===== src/rtl/edulent_pkg.sv =====
// rtl/edulent_pkg.sv - shared types and constants for the 8-bit CPU datapath
// Contents: DATA_W_DEF default datapath width, transfer_cmd_t transfer command
//           encoding, SP_INC/SP_DEC stack pointer step codes.
package edulent_pkg;

    localparam int DATA_W_DEF = 8;

    typedef enum logic [3:0] {
        CMD_NONE   = 4'h0,  // no transfer
        CMD_MA_PC  = 4'h1,  // MA <= PC
        CMD_MD_MEM = 4'h2,  // MD <= memory read data
        CMD_IR_MD  = 4'h3,  // IR <= MD
        CMD_MA_MD  = 4'h4,  // MA <= MD
        CMD_ACC_MD = 4'h5,  // A or AP <= MD
        CMD_MA_AP  = 4'h6,  // MA <= AP
        CMD_MA_SP  = 4'h7,  // MA <= SP
        CMD_MD_ACC = 4'h8,  // MD <= A or AP
        CMD_WRITE  = 4'h9,  // M[MA] <= MD
        CMD_ACC_R  = 4'hA,  // A or AP <= R
        CMD_PC_MD  = 4'hB,  // PC <= MD
        CMD_A_IN   = 4'hC,  // A <= input port
        CMD_OUT_A  = 4'hD,  // OUT <= A
        CMD_PC_AP  = 4'hE,  // PC <= AP
        CMD_MD_PC  = 4'hF   // MD <= PC
    } transfer_cmd_t;

    localparam logic [1:0] SP_INC = 2'b01;
    localparam logic [1:0] SP_DEC = 2'b10;

endpackage


===== src/rtl/datapath_transfer_unit_sp_unit.sv =====
// rtl/datapath_transfer_unit_sp_unit.sv - stack pointer register with wrap or saturating guard
// Module sp_unit. Optional feature macro: STACK_GUARD_EN (saturate and flag overflow/underflow).
// Ports:
//   i_clk, i_rst      clock, asynchronous active-high reset
//   i_inc_dec_sp[1:0] SP_INC increments, SP_DEC decrements, other codes hold
//   o_sp              current stack pointer
//   o_stack_err       sticky overflow/underflow flag (only with STACK_GUARD_EN)
module sp_unit
    import edulent_pkg::*;
#(
    parameter int                DATA_W = DATA_W_DEF,
    parameter logic [DATA_W-1:0] SP_RST = '1
) (
    input  logic              i_clk,
    input  logic              i_rst,
    input  logic [1:0]        i_inc_dec_sp,
`ifdef STACK_GUARD_EN
    output logic              o_stack_err,
`endif
    output logic [DATA_W-1:0] o_sp
);

    logic [DATA_W-1:0] sp;

`ifdef STACK_GUARD_EN
    logic stack_err;

    // The stack grows down from SP_RST, so SP_RST is the ceiling and zero the floor.
    always_ff @(posedge i_clk or posedge i_rst) begin
        if (i_rst) begin
            sp        <= SP_RST;
            stack_err <= 1'b0;
        end else begin
            case (i_inc_dec_sp)
                SP_INC: begin
                    if (sp == SP_RST) stack_err <= 1'b1;
                    else              sp        <= sp + DATA_W'(1);
                end
                SP_DEC: begin
                    if (sp == '0) stack_err <= 1'b1;
                    else          sp        <= sp - DATA_W'(1);
                end
                default: ;
            endcase
        end
    end

    assign o_stack_err = stack_err;
`else
    // Plain modulo-2^DATA_W arithmetic: 00-1 wraps to all ones and back.
    always_ff @(posedge i_clk or posedge i_rst) begin
        if (i_rst) begin
            sp <= SP_RST;
        end else begin
            case (i_inc_dec_sp)
                SP_INC:  sp <= sp + DATA_W'(1);
                SP_DEC:  sp <= sp - DATA_W'(1);
                default: ;
            endcase
        end
    end
`endif

    assign o_sp = sp;

endmodule


===== src/rtl/datapath_transfer_unit.sv =====
// rtl/datapath_transfer_unit.sv - register-transfer executor for the 8-bit CPU datapath
// Optional feature macro: STACK_GUARD_EN (adds o_stack_err, saturating SP).
// Ports:
//   i_clk, i_rst                clock, asynchronous active-high reset
//   i_transfer_cmd[3:0]         transfer_cmd_t, one destination per cycle
//   i_inc_pc, i_inc_dec_sp      PC increment, SP step (SP_INC/SP_DEC)
//   i_alu_calculate             R <= i_alu_result
//   i_alu_res_to_ap             accumulator select for cmds 5/8/A (1=AP, 0=A)
//   i_mem_write_enable          extra write request
//   i_alu_result, i_mem_rdata, i_in_data   data inputs
//   o_opcode                    IR
//   o_mem_addr, o_mem_wdata, o_mem_we      memory port (MA, MD, write strobe)
//   o_a, o_ap, o_md             ALU operands
//   o_out_data, o_out_valid     OUT register and its load pulse
//   o_in_ack                    pulse after A <- input port
//   o_stack_err                 sticky stack fault (only with STACK_GUARD_EN)
module datapath_transfer_unit
    import edulent_pkg::*;
#(
    parameter int                DATA_W = DATA_W_DEF,
    parameter logic [DATA_W-1:0] PC_RST = '0,
    parameter logic [DATA_W-1:0] SP_RST = '1
) (
    input  logic              i_clk,
    input  logic              i_rst,
    input  logic [3:0]        i_transfer_cmd,
    input  logic              i_inc_pc,
    input  logic [1:0]        i_inc_dec_sp,
    input  logic              i_alu_calculate,
    input  logic              i_alu_res_to_ap,
    input  logic              i_mem_write_enable,
    input  logic [DATA_W-1:0] i_alu_result,
    input  logic [DATA_W-1:0] i_mem_rdata,
    input  logic [DATA_W-1:0] i_in_data,
    output logic [DATA_W-1:0] o_opcode,
    output logic [DATA_W-1:0] o_mem_addr,
    output logic [DATA_W-1:0] o_mem_wdata,
    output logic              o_mem_we,
    output logic [DATA_W-1:0] o_a,
    output logic [DATA_W-1:0] o_ap,
    output logic [DATA_W-1:0] o_md,
    output logic [DATA_W-1:0] o_out_data,
    output logic              o_out_valid,
`ifdef STACK_GUARD_EN
    output logic              o_stack_err,
`endif
    output logic              o_in_ack
);

    transfer_cmd_t     cmd;
    logic [DATA_W-1:0] pc, ma, md, ir, a, ap, r, out_reg, sp;
    logic              out_valid, in_ack;

    assign cmd = transfer_cmd_t'(i_transfer_cmd);

    sp_unit #(
        .DATA_W (DATA_W),
        .SP_RST (SP_RST)
    ) u_sp_unit (
        .i_clk        (i_clk),
        .i_rst        (i_rst),
        .i_inc_dec_sp (i_inc_dec_sp),
`ifdef STACK_GUARD_EN
        .o_stack_err  (o_stack_err),
`endif
        .o_sp         (sp)
    );

    // All right-hand sides are pre-edge register values, so e.g. MA<=SP alongside
    // an SP step captures the old SP, and MD<=PC alongside inc_pc captures the old PC.
    always_ff @(posedge i_clk or posedge i_rst) begin
        if (i_rst) begin
            pc        <= PC_RST;
            ma        <= '0;
            md        <= '0;
            ir        <= '0;
            a         <= '0;
            ap        <= '0;
            r         <= '0;
            out_reg   <= '0;
            out_valid <= 1'b0;
            in_ack    <= 1'b0;
        end else begin
            out_valid <= (cmd == CMD_OUT_A);
            in_ack    <= (cmd == CMD_A_IN);

            if (i_alu_calculate) r <= i_alu_result;

            // A PC load wins over the increment issued in the same cycle.
            if (cmd == CMD_PC_MD)      pc <= md;
            else if (cmd == CMD_PC_AP) pc <= ap;
            else if (i_inc_pc)         pc <= pc + DATA_W'(1);

            case (cmd)
                CMD_MA_PC:  ma <= pc;
                CMD_MD_MEM: md <= i_mem_rdata;
                CMD_IR_MD:  ir <= md;
                CMD_MA_MD:  ma <= md;
                CMD_ACC_MD: if (i_alu_res_to_ap) ap <= md; else a <= md;
                CMD_MA_AP:  ma <= ap;
                CMD_MA_SP:  ma <= sp;
                CMD_MD_ACC: md <= i_alu_res_to_ap ? ap : a;
                CMD_ACC_R:  if (i_alu_res_to_ap) ap <= r; else a <= r;
                CMD_A_IN:   a <= i_in_data;
                CMD_OUT_A:  out_reg <= a;
                CMD_MD_PC:  md <= pc;
                default: ;
            endcase
        end
    end

    // Combinational so the memory samples MA/MD on the same edge; masked in reset.
    assign o_mem_we    = ((cmd == CMD_WRITE) || i_mem_write_enable) && !i_rst;
    assign o_opcode    = ir;
    assign o_mem_addr  = ma;
    assign o_mem_wdata = md;
    assign o_a         = a;
    assign o_ap        = ap;
    assign o_md        = md;
    assign o_out_data  = out_reg;
    assign o_out_valid = out_valid;
    assign o_in_ack    = in_ack;

endmodule

===== config.mk =====
export PLATFORM = asap7
export DESIGN_NAME = datapath_transfer_unit
export DESIGN_NICKNAME = d
export VERILOG_FILES = /design/src/rtl/edulent_pkg.sv /design/src/rtl/datapath_transfer_unit_sp_unit.sv /design/src/rtl/datapath_transfer_unit.sv
export SDC_FILE = /design/constraint.sdc
export NUM_CORES = 1
export LEC_CHECK = 0
export ABC_AREA = 1
export BUFFER_PORTS_ARGS = -buffer_cell BUFx2_ASAP7_75t_R
export CAP_MARGIN = 20
export CORE_UTILIZATION = 60
export CORNER = TC
export CTS_CLUSTER_DIAMETER = 20
export CTS_CLUSTER_SIZE = 30
export DETAILED_ROUTE_END_ITERATION = 8
export PLACE_DENSITY = 0.86
export SYNTH_ARGS = -nofsm -noshare
export SYNTH_HDL_FRONTEND = slang
export SYNTH_SLANG_ARGS = --single-unit

===== constraint.sdc =====
# times in ps, capacitances in fF
create_clock -name i_clk -period 1055 [get_ports i_clk]
set_clock_uncertainty 10 [all_clocks]
set_input_delay 105.5 -clock i_clk [delete_from_list [all_inputs] [get_ports i_clk]]
set_output_delay 105.5 -clock i_clk [all_outputs]
set_load 2 [all_outputs]

After elaboration in Yosys (flattened, before gate mapping)
Cells that the tools add are included.

Flip-flop bits (word level): 74. Input bits: 36. Output and inout port bits: 59. Word-level logic and storage cells: 59.

$add $sub $neg: 3. Equal/unequal tests: 21. Muxes and demuxes: 13. Reduce and logical (&&, ||, !) cells: 11.

Operators with widths (count): $mux 8 (8); $pmux 8 s3 (2); $eq 4x4->1 const B (8); $pmux 8 s2 (2); $pmux 8 s4 (1); $add 8x1->8 const B (2); $eq 4x3->1 const B (4); $reduce_bool 3->1 (3); $eq 4x2->1 const B (2); $ne 2x2->1 const B (4); $sub 8x1->8 const B (1); $reduce_and 3->1 (2); $eq 4x1->1 const B (1); $reduce_bool 2->1 (2); $reduce_bool 4->1 (1); $eq 2x1->1 const B (1); $eq 2x2->1 const B (1); $logic_and 1x1->1 (1); $logic_not 1->1 (1); $logic_or 1x1->1 (1).

Logic depth before layout (Yosys ltp)
Gate-level depths: netlist of the first run.

Depth after elaboration: 4. Gate-level depth with buffers: 11. Mapped depth without buffers: 10.

By module
From an unflattened synthesis of the first run, not the netlist that was laid out.

Cells, all modules: 599. Area, all modules: 76.428 um^2.

Modules (own cells, without submodules): datapath_transfer_unit (area an instance 65.304 um^2, cells an instance 514, times used 1, seq. area each 25.019 um^2); sp_unit (area an instance 11.125 um^2, cells an instance 85, times used 1, seq. area each 3.033 um^2).

Least setup slack after synthesis of the first run
OpenSTA, ideal clock, no wires.

Kind: input port to output port. Start point: input port i_rst. End point: output port o_mem_we. Path buffers: 0. Stages on the path: 2. Arrival time: 396.8 ps. Path slack: 542.6 ps. Required time: 939.5 ps. Cell sequence: INVx1 -> AND2x2.

Cells in the longest elaborated chain, start to end: 2.

RTL lines: from (decl) (line datapath_transfer_unit.sv:25) `input logic i_rst,`; $logic_not 1->1 (line datapath_transfer_unit.sv:113) `assign o_mem_we = ((cmd == CMD_WRITE) || i_mem_write_enable) && !i_rst;`; $logic_and 1x1->1 (line datapath_transfer_unit.sv:113); to (decl) (line datapath_transfer_unit.sv:38) `output logic o_mem_we,`.

No other way between the ends.

Worst setup path in the final report of the first run
Start point: input port i_transfer_cmd[1]. End point: register a[1] (netlist: o_a[1]).

Cells in the longest elaborated chain, start to end: 3. Elaborated cells between the ends (all ways): 8. Those cells by class: 5 x eq/ne; 1 x mux; 2 x reduce/logical.

RTL lines: from (decl) (line datapath_transfer_unit.sv:26) `input logic [3:0] i_transfer_cmd,`; $eq 4x3->1 or $eq 4x4->1 (tied branches) (line datapath_transfer_unit.sv:94) `case (cmd)`; $ne 2x2->1 (no source line) or $reduce_bool 3->1 (tied branches); $reduce_and 3->1 (no source line); to (signal assigned) (line datapath_transfer_unit.sv:99) `CMD_ACC_MD: if (i_alu_res_to_ap) ap <= md; else a <= md;`; to (signal assigned) (line datapath_transfer_unit.sv:103) `CMD_ACC_R: if (i_alu_res_to_ap) ap <= r; else a <= r;`; to (signal assigned) (line datapath_transfer_unit.sv:104) `CMD_A_IN: a <= i_in_data;`; to (decl) (line datapath_transfer_unit.sv:51) `logic [DATA_W-1:0] pc, ma, md, ir, a, ap, r, out_reg, sp;`.

Parallel ways exist; a longest one is shown, timed or not. A chain may end at the register's enable or synchronous reset.

==> out/results.ini, run 1 <==
[sta]
fin_crit_ps = 371
period_share = 0.352
slew_viol_final = 0
grt_setup_unrepaired = no
hold_violations = 0
setup_viol = 0
finalSetupTns_ps = 0
tightestPinTransition_ps = 176
fmax_mhz = 2700
slew-limit-headroom = 0.449

[finish]
layout.nets = 723
num_antenna_cells = 0
drive_above_1_share = 0.281
mostFrequentLayoutCell = BUFx2
finalNonFillerCells = 769
fin_util = 0.718
final_cell_mix = BUFx2 (96), INVx1 (90), DFFASRHQNx1 (74), TIEHIx1 (74), AO21x1 (70)
area_growth_pct = 16.8

[setup_path]
critPathArrivalTime_ps = 405
startpoint_type = input port
cp.required_ps = 1089
crit_type = input port to flop
endpoint_kind = flop
path_max_fanout = 17

[die]
rows = 39
ios = 95
start_util = 0.615
dieHeight_um = 12.7
die_area_um2 = 162
core_um2 = 113
die_w_um = 12.7

[power]
ir_drop_v = 0.00206
p_leak_nw = 52.5
pwr_density_cell_nw_per_um2 = 4070

[cts]
post-cts-setup-buffer-count = 0
clock_latency_ps = 64
cts_buffer_depth = 2
cts_tree = done
clock-sinks = 74
cts-root-buf = BUFx4
clk_pin_slew_ps = 23
hold_buffers = 0
numCtsBuffers = 9
cts.htree.levels = 3
cts_resized = 0

[detailed_routing]
firstDrtPassIters = 4
via_per_inst = 6.86
antenna_left = 0
drt_iter0_markers = 198
num_vias = 5279
post-route-drc-count = 0
wire_per_inst_um = 2.02
wl_um = 1550

[yosys]
ys_warn_count = 1
ys_seq_elements = 74
yosysSeqAreaShare = 0.405
synth_cell_type_count = 36
syn_area_um2 = 69.3
syn_avg_cell_area_um2 = 0.130
synthCells = 533

[placed_design]
dp_hpwl_um = 1220
io_buffers = 94
dp.cells = 753
gp_congestion = 0.598

[grt]
grt_pass1_wl_um = 2410
grt_pass1_vias = 4757
grtUsageTotal = 0.117
grt-ovfl-total = 0
grt_max_degree = 44

[hold_path]
hold_class = flop to flop

[run_status]
run_status = finished, final reports clean

[run]
cap_violations = 0

logic make-up after synthesis:
| family | count (synthesis) | synth area share |
|---|---|---|
| DFF | 74 | 0.405 |
| AOI/OAI and AO/OA | 176 | 0.272 |
| xor gates and xnor gates | 9 | 0.0208 |
| adders and majority gates | 1 | 0.00295 |
| buffers and inverters | 125 | 0.101 |
| and+or+nand+nor | 147 | 0.198 |
| other | 1 | 0.000632 |
stage by stage:
step	power (W)	cell area (um2)	hold WS [ps]	setup slack (ps)
after floorplan	0.000241	72.4	45.8	543
after global placement	0.000273	79.2	47.3	632
after detailed placement	0.000275	79.2	47.6	621
after CTS	0.000329	80.9	46.9	688
after global routing	0.000341	80.9	43.6	677
final	0.000330	80.9	46.7	684
registers in the layout (all words and copies together) (netlist names), 8 cells and up:
| register | count |
|---|---|
| r | 8 |
| o_md | 8 |
| o_mem_addr | 8 |
| o_opcode | 8 |
| u_sp_unit.o_sp | 8 |
| o_ap | 8 |
| o_a | 8 |
| o_out_data | 8 |
| pc | 8 |
power by group:
| part | switching (W) | internal [W] |
|---|---|---|
| logic | 0.0000768 | 0.0000673 |
| clock network | 0.0000296 | 0.0000257 |
| registers | 0.0000271 | 0.000103 |
| total | 0.000133 | 0.000196 |
worst max-delay path, stage by stage:
cell	delay (ps)
BUFx2	26
INVx4	15
NOR2x2	16
AND2x4	33
OA21x2	54
AO21x1	91
NAND2x1	31
OA21x2	26
cell usage after synthesis (all sizes together):
cell type / instances / share of area
XOR2: 9 / 0.021
AO22: 5 / 0.0095
AND4: 1 / 0.0015
INV: 99 / 0.065
DFFASRHQN: 74 / 0.41
OAI21: 17 / 0.029
OA21: 31 / 0.046
AO32: 1 / 0.0017
OAI22: 13 / 0.027
NOR2: 56 / 0.074
BUF: 26 / 0.036
NAND2: 48 / 0.063
AO21: 70 / 0.088
AOI21: 14 / 0.024
OA211: 15 / 0.025
NAND3: 1 / 0.0023
OR3: 14 / 0.018
AOI22: 8 / 0.017
AOI211: 1 / 0.0025
TIEHI: 1 / 0.00063
AND3: 13 / 0.017
FA: 1 / 0.0029
AND2: 11 / 0.016
NOR3: 3 / 0.0069
AO221: 1 / 0.0021
worst paths after layout:
path                                endpoint  slack, ps              start  depth (start not counted)
max                                   o_a[1]        684  i_transfer_cmd[1]                          8
min                            o_mem_addr[1]         47      o_mem_addr[1]                          1
max reg2reg                            pc[7]        726              pc[1]                          9
min reg2reg                    o_mem_addr[1]         47      o_mem_addr[1]                          1
max in group asynchronous  u_sp_unit.o_sp[1]        814              i_rst                          3
min in group asynchronous        o_out_valid         61              i_rst                          2
routing by layer:
layer / part of all wire / wire length [um] / vias to the layer above / track usage
M1: - / - / 1961 / -
M2: 0.33 / 518 / 2803 / 0.271
M3: 0.50 / 771 / 445 / 0.236
M4: 0.14 / 212 / 68 / 0.0293
M5: 0.033 / 51 / 2 / 0.0363
M6: 0 / 0 / 0 / 0
M7: 0 / 0 / - / 0
layout make-up:
class                      count  area [um2]
multi-input combinational    333        34.2
fill                         588        31.7
sequential                    74        28.1
timing repair buffer          95        6.94
inverter                      99        4.52
tie                           74        3.24
tap                           78        2.27
clock buffer                  13        1.44
clock inverter                 3       0.262
Note: power is estimated with default switching activity, not from simulation.
==> run 2: changes to the inputs <==
--- a/config.mk
+++ b/config.mk
@@ -5,15 +5,15 @@
 export SDC_FILE = /design/constraint.sdc
 export NUM_CORES = 1
 export LEC_CHECK = 0
-export ABC_AREA = 1
+export ABC_AREA = 0
 export BUFFER_PORTS_ARGS = -buffer_cell BUFx2_ASAP7_75t_R
 export CAP_MARGIN = 20
-export CORE_UTILIZATION = 60
+export CORE_UTILIZATION = 57
 export CORNER = TC
 export CTS_CLUSTER_DIAMETER = 20
 export CTS_CLUSTER_SIZE = 30
 export DETAILED_ROUTE_END_ITERATION = 8
-export PLACE_DENSITY = 0.86
+export PLACE_DENSITY = 0.82
 export SYNTH_ARGS = -nofsm -noshare
 export SYNTH_HDL_FRONTEND = slang
 export SYNTH_SLANG_ARGS = --single-unit
==> constraint.sdc (replaced) <==
# times in ps, capacitances in fF
create_clock -name i_clk -period 360 [get_ports i_clk]
set_clock_uncertainty 10 [all_clocks]
set_input_delay 36 -clock i_clk [delete_from_list [all_inputs] [get_ports i_clk]]
set_output_delay 36 -clock i_clk [all_outputs]
set_load 2 [all_outputs]
==> run 2 against run 1 <==
  * Routed wire length shrank 3.2%
  * Worst hold slack got worse by 43 ps
  * Sequential share of layout area increased by 0.94 points
  * Synthesized cell count decreased by 6.9%
  * First-iteration DRC count rose by 18%
  * Global-route usage shrank 0.49 points
  * Utilization is 2.6 points lower
  * Design area down 2.6%
  * Critical path depth decreased by 2
  * Die area grew 1.7%
  * Non-clock buffer count increased by 11
  * Sequential power grew to 3.2 times the previous value
==> out/results.ini, run 2 <==
[finish]
num_antenna_cells = 0
mostFrequentLayoutCell = BUFx2
layout.nets = 688
final_cell_mix = BUFx2 (103), INVx1 (81), DFFASRHQNx1 (74), TIEHIx1 (74), NAND2x1 (63)
drive_above_1_share = 0.361
finalNonFillerCells = 734
area_growth_pct = 17.4
fin_util = 0.692

[grt]
grt_pass1_wl_um = 2320
m3_usage = 0.221
m2_usage = 0.253
grt-ovfl-total = 0
top_usage_layer = M2
grt_pass1_vias = 4576
use_m4 = 0.0370
grtUsageTotal = 0.112
grt_max_degree = 38

[yosys]
ys_warn_count = 1
ys_top_cells_by_area = DFFASRHQNx1 (42%), OA21x2 (9.4%), NAND2x1 (8.2%)
synth_top_area_frac = 0.418
syn_avg_cell_area_um2 = 0.135
syn_area_um2 = 67.1
synth_cell_type_count = 41
synth_top_cell_by_area = DFFASRHQNx1
yosysSeqAreaShare = 0.418
synth_common_cells = INVx1 (82), DFFASRHQNx1 (74), NAND2x1 (63), OA21x2 (62), AO21x1 (26)
synth.most_common_cell = INVx1
async_reset_ff_frac = 1.00
synthCells = 496
ys_seq_elements = 74
synth-main-ff-cell = DFFASRHQNx1

[placed_design]
dp.cells = 710
io_buffers = 94
dp_hpwl_um = 1180
gp_congestion = 0.607

[detailed_routing]
post-route-drc-count = 0
firstDrtPassIters = 4
wl_um = 1500
via_per_inst = 7.06
num_vias = 5184
wire_per_inst_um = 2.05
drt_iter0_markers = 233
antenna_left = 0

[die]
start_util = 0.590
core_um2 = 114
rows = 39
ios = 95
die_w_um = 12.8
dieHeight_um = 12.8
die_area_um2 = 165

[power]
ir_drop_v = 0.00592
pwr_density_cell_nw_per_um2 = 12400
finalPower_w = 0.000977
p_leak_nw = 51.7

[setup_path]
crit_type = flop to flop
startpoint_type = flop
cp_num_buf_inv = 1
cp.required_ps = 397
critPathArrivalTime_ps = 325
crit_path_top_delay_cell = DFFASRHQNx1
critPathMaxStageDelay_ps = 82
critical_path.top_delay_family = flip-flops
cp.depth = 6
worst-r2r-cell-count = 6
path_max_fanout = 6
endpoint_kind = flop
path_cells = INVx1, FAx1, OR3x1, NOR2x1, AO22x1, XNOR2x2

[sta]
grt_setup_unrepaired = no
fin_crit_ps = 288
fmax_mhz = 3470
hold_violations = 0
period_share = 0.801
slew_viol_final = 0
finalSetupTns_ps = 0
slew-limit-headroom = 0.526
tightestPinTransition_ps = 152
setup_viol = 0

[run_status]
run_status = finished, final reports clean

[cts]
clk_pin_slew_ps = 23
cts-root-buf = BUFx4
cts_resized = 0
numCtsBuffers = 9
clock_latency_ps = 64
clock-sinks = 74
cts_tree = done
cts_buffer_depth = 2
cts.htree.levels = 3

[run]
cap_violations = 0

[hold_path]
hold_class = input port to async pin

run 2: cell count changes after synthesis, sizes merged, moves of 13 or more:
cell	delta
AO221	+18
OAI22	-13
NAND2	+16
NOR2	-39
AO21	-41
OA21	+31
INV	-14
run 2: worst register-to-register path, stage by stage (launching register included):
cell         delay, ps
DFFASRHQNx1         82
INVx1               29
FAx1                49
OR3x1               32
NOR2x1              12
AO22x1              29
XNOR2x2             29
run 2: final cells by class:
class / count / area (um2)
Timing Repair Buffer: 106 / 7.84
Clock inverter: 3 / 0.248
Sequential cell: 74 / 28.1
Tie cell: 74 / 3.24
Multi-Input combinational cell: 301 / 31.7
Tap cell: 78 / 2.27
Inverter: 85 / 3.82
Clock buffer: 13 / 1.55
Fill cell: 615 / 35.0
run 2: logic make-up (layout without fill, tap and decap cells):
group / count (synthesis) / in the layout / synth area share
DFF: 74 / 74 / 0.418
xor gates and xnor gates: 14 / 14 / 0.0339
and+or+nand+nor: 131 / 131 / 0.177
other: 1 / 74 / 0.000652
AOI/OAI and AO/OA: 155 / 155 / 0.259
buffers and inverters: 120 / 207 / 0.108
adders and majority gates: 1 / 1 / 0.00304
run 2: metal layers:
| layer | wire length (um) | share of wire |
|---|---|---|
| M2 | 480 | 0.32 |
| M6 | 0 | 0 |
| M4 | 219 | 0.15 |
| M7 | 0 | 0 |
| M3 | 742 | 0.49 |
| M5 | 61 | 0.041 |
run 2: report_power, final:
group | switching (W) | leakage [nW] | internal [W] | total [W]
Combinational | 0.000194 | 36.0 | 0.000202 | 0.000397
Sequential | 0.0000854 | 13.5 | 0.000327 | 0.000412
Clock | 0.0000864 | 2.21 | 0.0000816 | 0.000168
Total | 0.000366 | 51.7 | 0.000611 | 0.000977
run 2: timing repair:
| item | in CTS | in global routing |
|---|---|---|
| endpoints found under the hold margin | 8 | 0 |
| hold buffers | 8 | 0 |
| setup buffers | 0 | 0 |
run 2: through the flow:
step | cell area (um2) | setup slack (ps) | hold WS, ps
2_1_floorplan | 70.3 | 93.5 | 41.7
3_3_place_gp | 76.4 | 54.8 | 59.6
3_5_place_dp | 76.4 | 48.8 | 60.1
4_1_cts | 78.7 | 73.1 | 3.68
5_1_grt | 78.7 | 62.9 | 1.34
6_report | 78.7 | 71.7 | 3.26
run 2: worst paths after layout:
kind	slack, ps	startpoint	end
hold reg to reg	58	o_a[7]	o_out_data[7]
setup reg to reg	72	u_sp_unit.o_sp[0]	u_sp_unit.o_sp[6]
min in group i_clk	5	i_mem_rdata[4]	o_md[4]
max in group asynchronous	270	i_rst	u_sp_unit.o_sp[7]
hold / removal	3	i_rst	o_mem_addr[4]
setup / recovery	72	u_sp_unit.o_sp[0]	u_sp_unit.o_sp[6]
==> run 3: changes to the inputs <==
--- a/config.mk
+++ b/config.mk
@@ -8,12 +8,12 @@
 export ABC_AREA = 0
 export BUFFER_PORTS_ARGS = -buffer_cell BUFx2_ASAP7_75t_R
 export CAP_MARGIN = 20
-export CORE_UTILIZATION = 57
+export CORE_UTILIZATION = 52
 export CORNER = TC
 export CTS_CLUSTER_DIAMETER = 20
 export CTS_CLUSTER_SIZE = 30
 export DETAILED_ROUTE_END_ITERATION = 8
-export PLACE_DENSITY = 0.82
+export PLACE_DENSITY = 0.79
 export SYNTH_ARGS = -nofsm -noshare
 export SYNTH_HDL_FRONTEND = slang
 export SYNTH_SLANG_ARGS = --single-unit
==> constraint.sdc (replaced) <==
# times in ps, capacitances in fF
create_clock -name i_clk -period 250 [get_ports i_clk]
set_clock_uncertainty 10 [all_clocks]
set_input_delay 25 -clock i_clk [delete_from_list [all_inputs] [get_ports i_clk]]
set_output_delay 25 -clock i_clk [all_outputs]
set_load 2 [all_outputs]
==> run 3 against run 2 <==
  * Cell count grew 11%
  * Clock power rose by 33%
  * Largest power group is now combinational cells
  * Design area rose by 8.2%
==> out/results.ini, run 3 (same netlist as run 2, synthesis figures left out) <==
[finish]
multi_input_area_um2 = 31.7
drive_above_1_share = 0.437
regArea_um2 = 28.1
mostFrequentLayoutCell = BUFx2
layout.nets = 763
final_cell_mix = BUFx2 (137), DFFASRHQNx1 (74), TIEHIx1 (74)
num_antenna_cells = 0
area_growth_pct = 27.1
filler_cell_count = 669

[setup_path]
cp_num_buf_inv = 1
crit_path_top_delay_cell = DFFASRHQNx1
path_max_fanout = 5
crit_type = flop to flop
endpoint_kind = flop
crit_path_frequent_cell = OR4x1
cp.required_ps = 289
path_cells = BUFx3, OR4x1, OR4x1, OA21x2, XOR2x2
critical_path.top_delay_family = simple AND/OR/NAND/NOR gates
startpoint_type = flop
critPathMaxStageDelay_ps = 63
critPathArrivalTime_ps = 288

[detailed_routing]
wl_m3_um = 777
via_per_inst = 6.69
drt-m2-wl_um = 542
drt_iter0_markers = 188
m4_length_um = 185
wire_per_inst_um = 1.94
antenna_left = 0
num_vias = 5435
firstDrtPassIters = 4
post-route-drc-count = 0
wl_um = 1570

[sta]
hold_violations = 0
fin_crit_ps = 249
grt_setup_unrepaired = yes
fmax_mhz = 4010
slew-limit-headroom = 0.383
tightestPinTransition_ps = 198
period_share = 0.996
slew_viol_final = 0
worst_slack_ps = 0.883
setup_viol = 0

[power]
power_frac_comb = 0.465
netSwitchingFraction = 0.372
clkPwrFrac = 0.152
p_leak_nw = 60.1
p_int_w = 0.000922
pwr_density_cell_nw_per_um2 = 17200
power_frac_seq = 0.383
ir_drop_v = 0.00994
finalPower_w = 0.00147
p_sw_w = 0.000546

[grt]
grtUsageTotal = 0.110
grt_pass1_wl_um = 2470
grt_max_degree = 75
grt-ovfl-total = 0
grt_pass1_vias = 4952

[hold_path]
hold_class = input port to flop

[die]
die_w_um = 13.4
dieHeight_um = 13.4
ios = 95
start_util = 0.537
die_area_um2 = 178
core_um2 = 125
rows = 41

[cts]
clk_pin_slew_ps = 23
cts.htree.levels = 3
clock-sinks = 74
cts_buffer_depth = 2
cts_tree = done
clock_latency_ps = 64
cts-root-buf = BUFx4
numCtsBuffers = 9

[run_status]
run_status = finished, final reports clean

[placed_design]
post-place-ws_ps = -2.50
io_buffers = 94
dp_hpwl_um = 1210
gp_congestion = 0.611

[run]
cap_violations = 0

run 3: cell types whose count changed in the layout (fill, tap and decap cells not counted), sizes merged:
cell  delta
INV      +1
BUF     +73
run 3: layout make-up:
type                    count  share of cell area
multi-input cells         301               0.372
flip-flops and latches     74               0.329
repair buffers            181               0.168
inverters                  85              0.0462
tie cells                  74              0.0380
well taps                  82              0.0281
clock buffers              11              0.0149
clock inverters             4             0.00376
run 3: timing repair:
action                     in CTS  in global routing
hold buffers                   42                  1
setup endpoints to repair       9                 10
pin swaps                       1                  0
hold endpoints to repair       41                  1
setup buffers                   2                  5
resized for setup               3                  4
run 3: through the flow:
stage / cells / hold WS, ps / cell area (um2) / TNS, ps / utilization
4_1_cts: 806 / 2.28 / 84.7 / 0 / 0.678
3_3_place_gp: 747 / 48.7 / 79.8 / 0 / 0.639
3_5_place_dp: 747 / 49.1 / 79.8 / -10.7 / 0.639
5_1_grt: 812 / 1.19 / 85.2 / -4.11 / 0.682
6_report: 812 / 3.44 / 85.2 / 0 / 0.682
2_1_floorplan: 569 / 30.7 / 70.3 / -20.5 / -
run 3: path summary, 6_finish.rpt:
path | end | slack, ps | depth (start not counted) | start
worst max-delay path | u_sp_unit.o_sp[7] | 0.9 | 5 | u_sp_unit.o_sp[1]
worst min-delay path | u_sp_unit.o_sp[1] | 3 | 4 | i_inc_dec_sp[1]
worst max register to register | u_sp_unit.o_sp[7] | 0.9 | 5 | u_sp_unit.o_sp[1]
worst min register to register | o_out_data[0] | 57 | 2 | o_a[0]
max in group asynchronous | u_sp_unit.o_sp[6] | 98 | 5 | i_rst
min in group asynchronous | o_in_ack | 13 | 5 | i_rst
run 3: metal layers:
layer  vias to the layer above  track usage  share of wire
M7                           -            0              0
M6                           0            0              0
M5                           0       0.0392          0.043
M4                          65       0.0329           0.12
M3                         410        0.217           0.49
M2                        2916        0.250           0.34
M1                        2044            -              -
run 3: worst reg2reg max path, delay by kind of cell, from the launching register on:
kind / cells / stage delay [ps]
and+or+nand+nor: 2 / 76
AOI/OAI and AO/OA: 1 / 26
buffers and inverters: 1 / 28
xor gates and xnor gates: 1 / 32
DFF: 1 / 63
run 3: power by group through the flow:
stage | Sequential [W] | Clock [W] | Combinational [W]
6_report | 0.000561 | 0.000223 | 0.000683
5_1_grt | 0.000567 | 0.000238 | 0.000713
4_1_cts | 0.000560 | 0.000224 | 0.000672
3_5_place_dp | 0.000569 | 0 | 0.000651
3_3_place_gp | 0.000568 | 0 | 0.000643
2_1_floorplan | 0.000566 | 0 | 0.000463
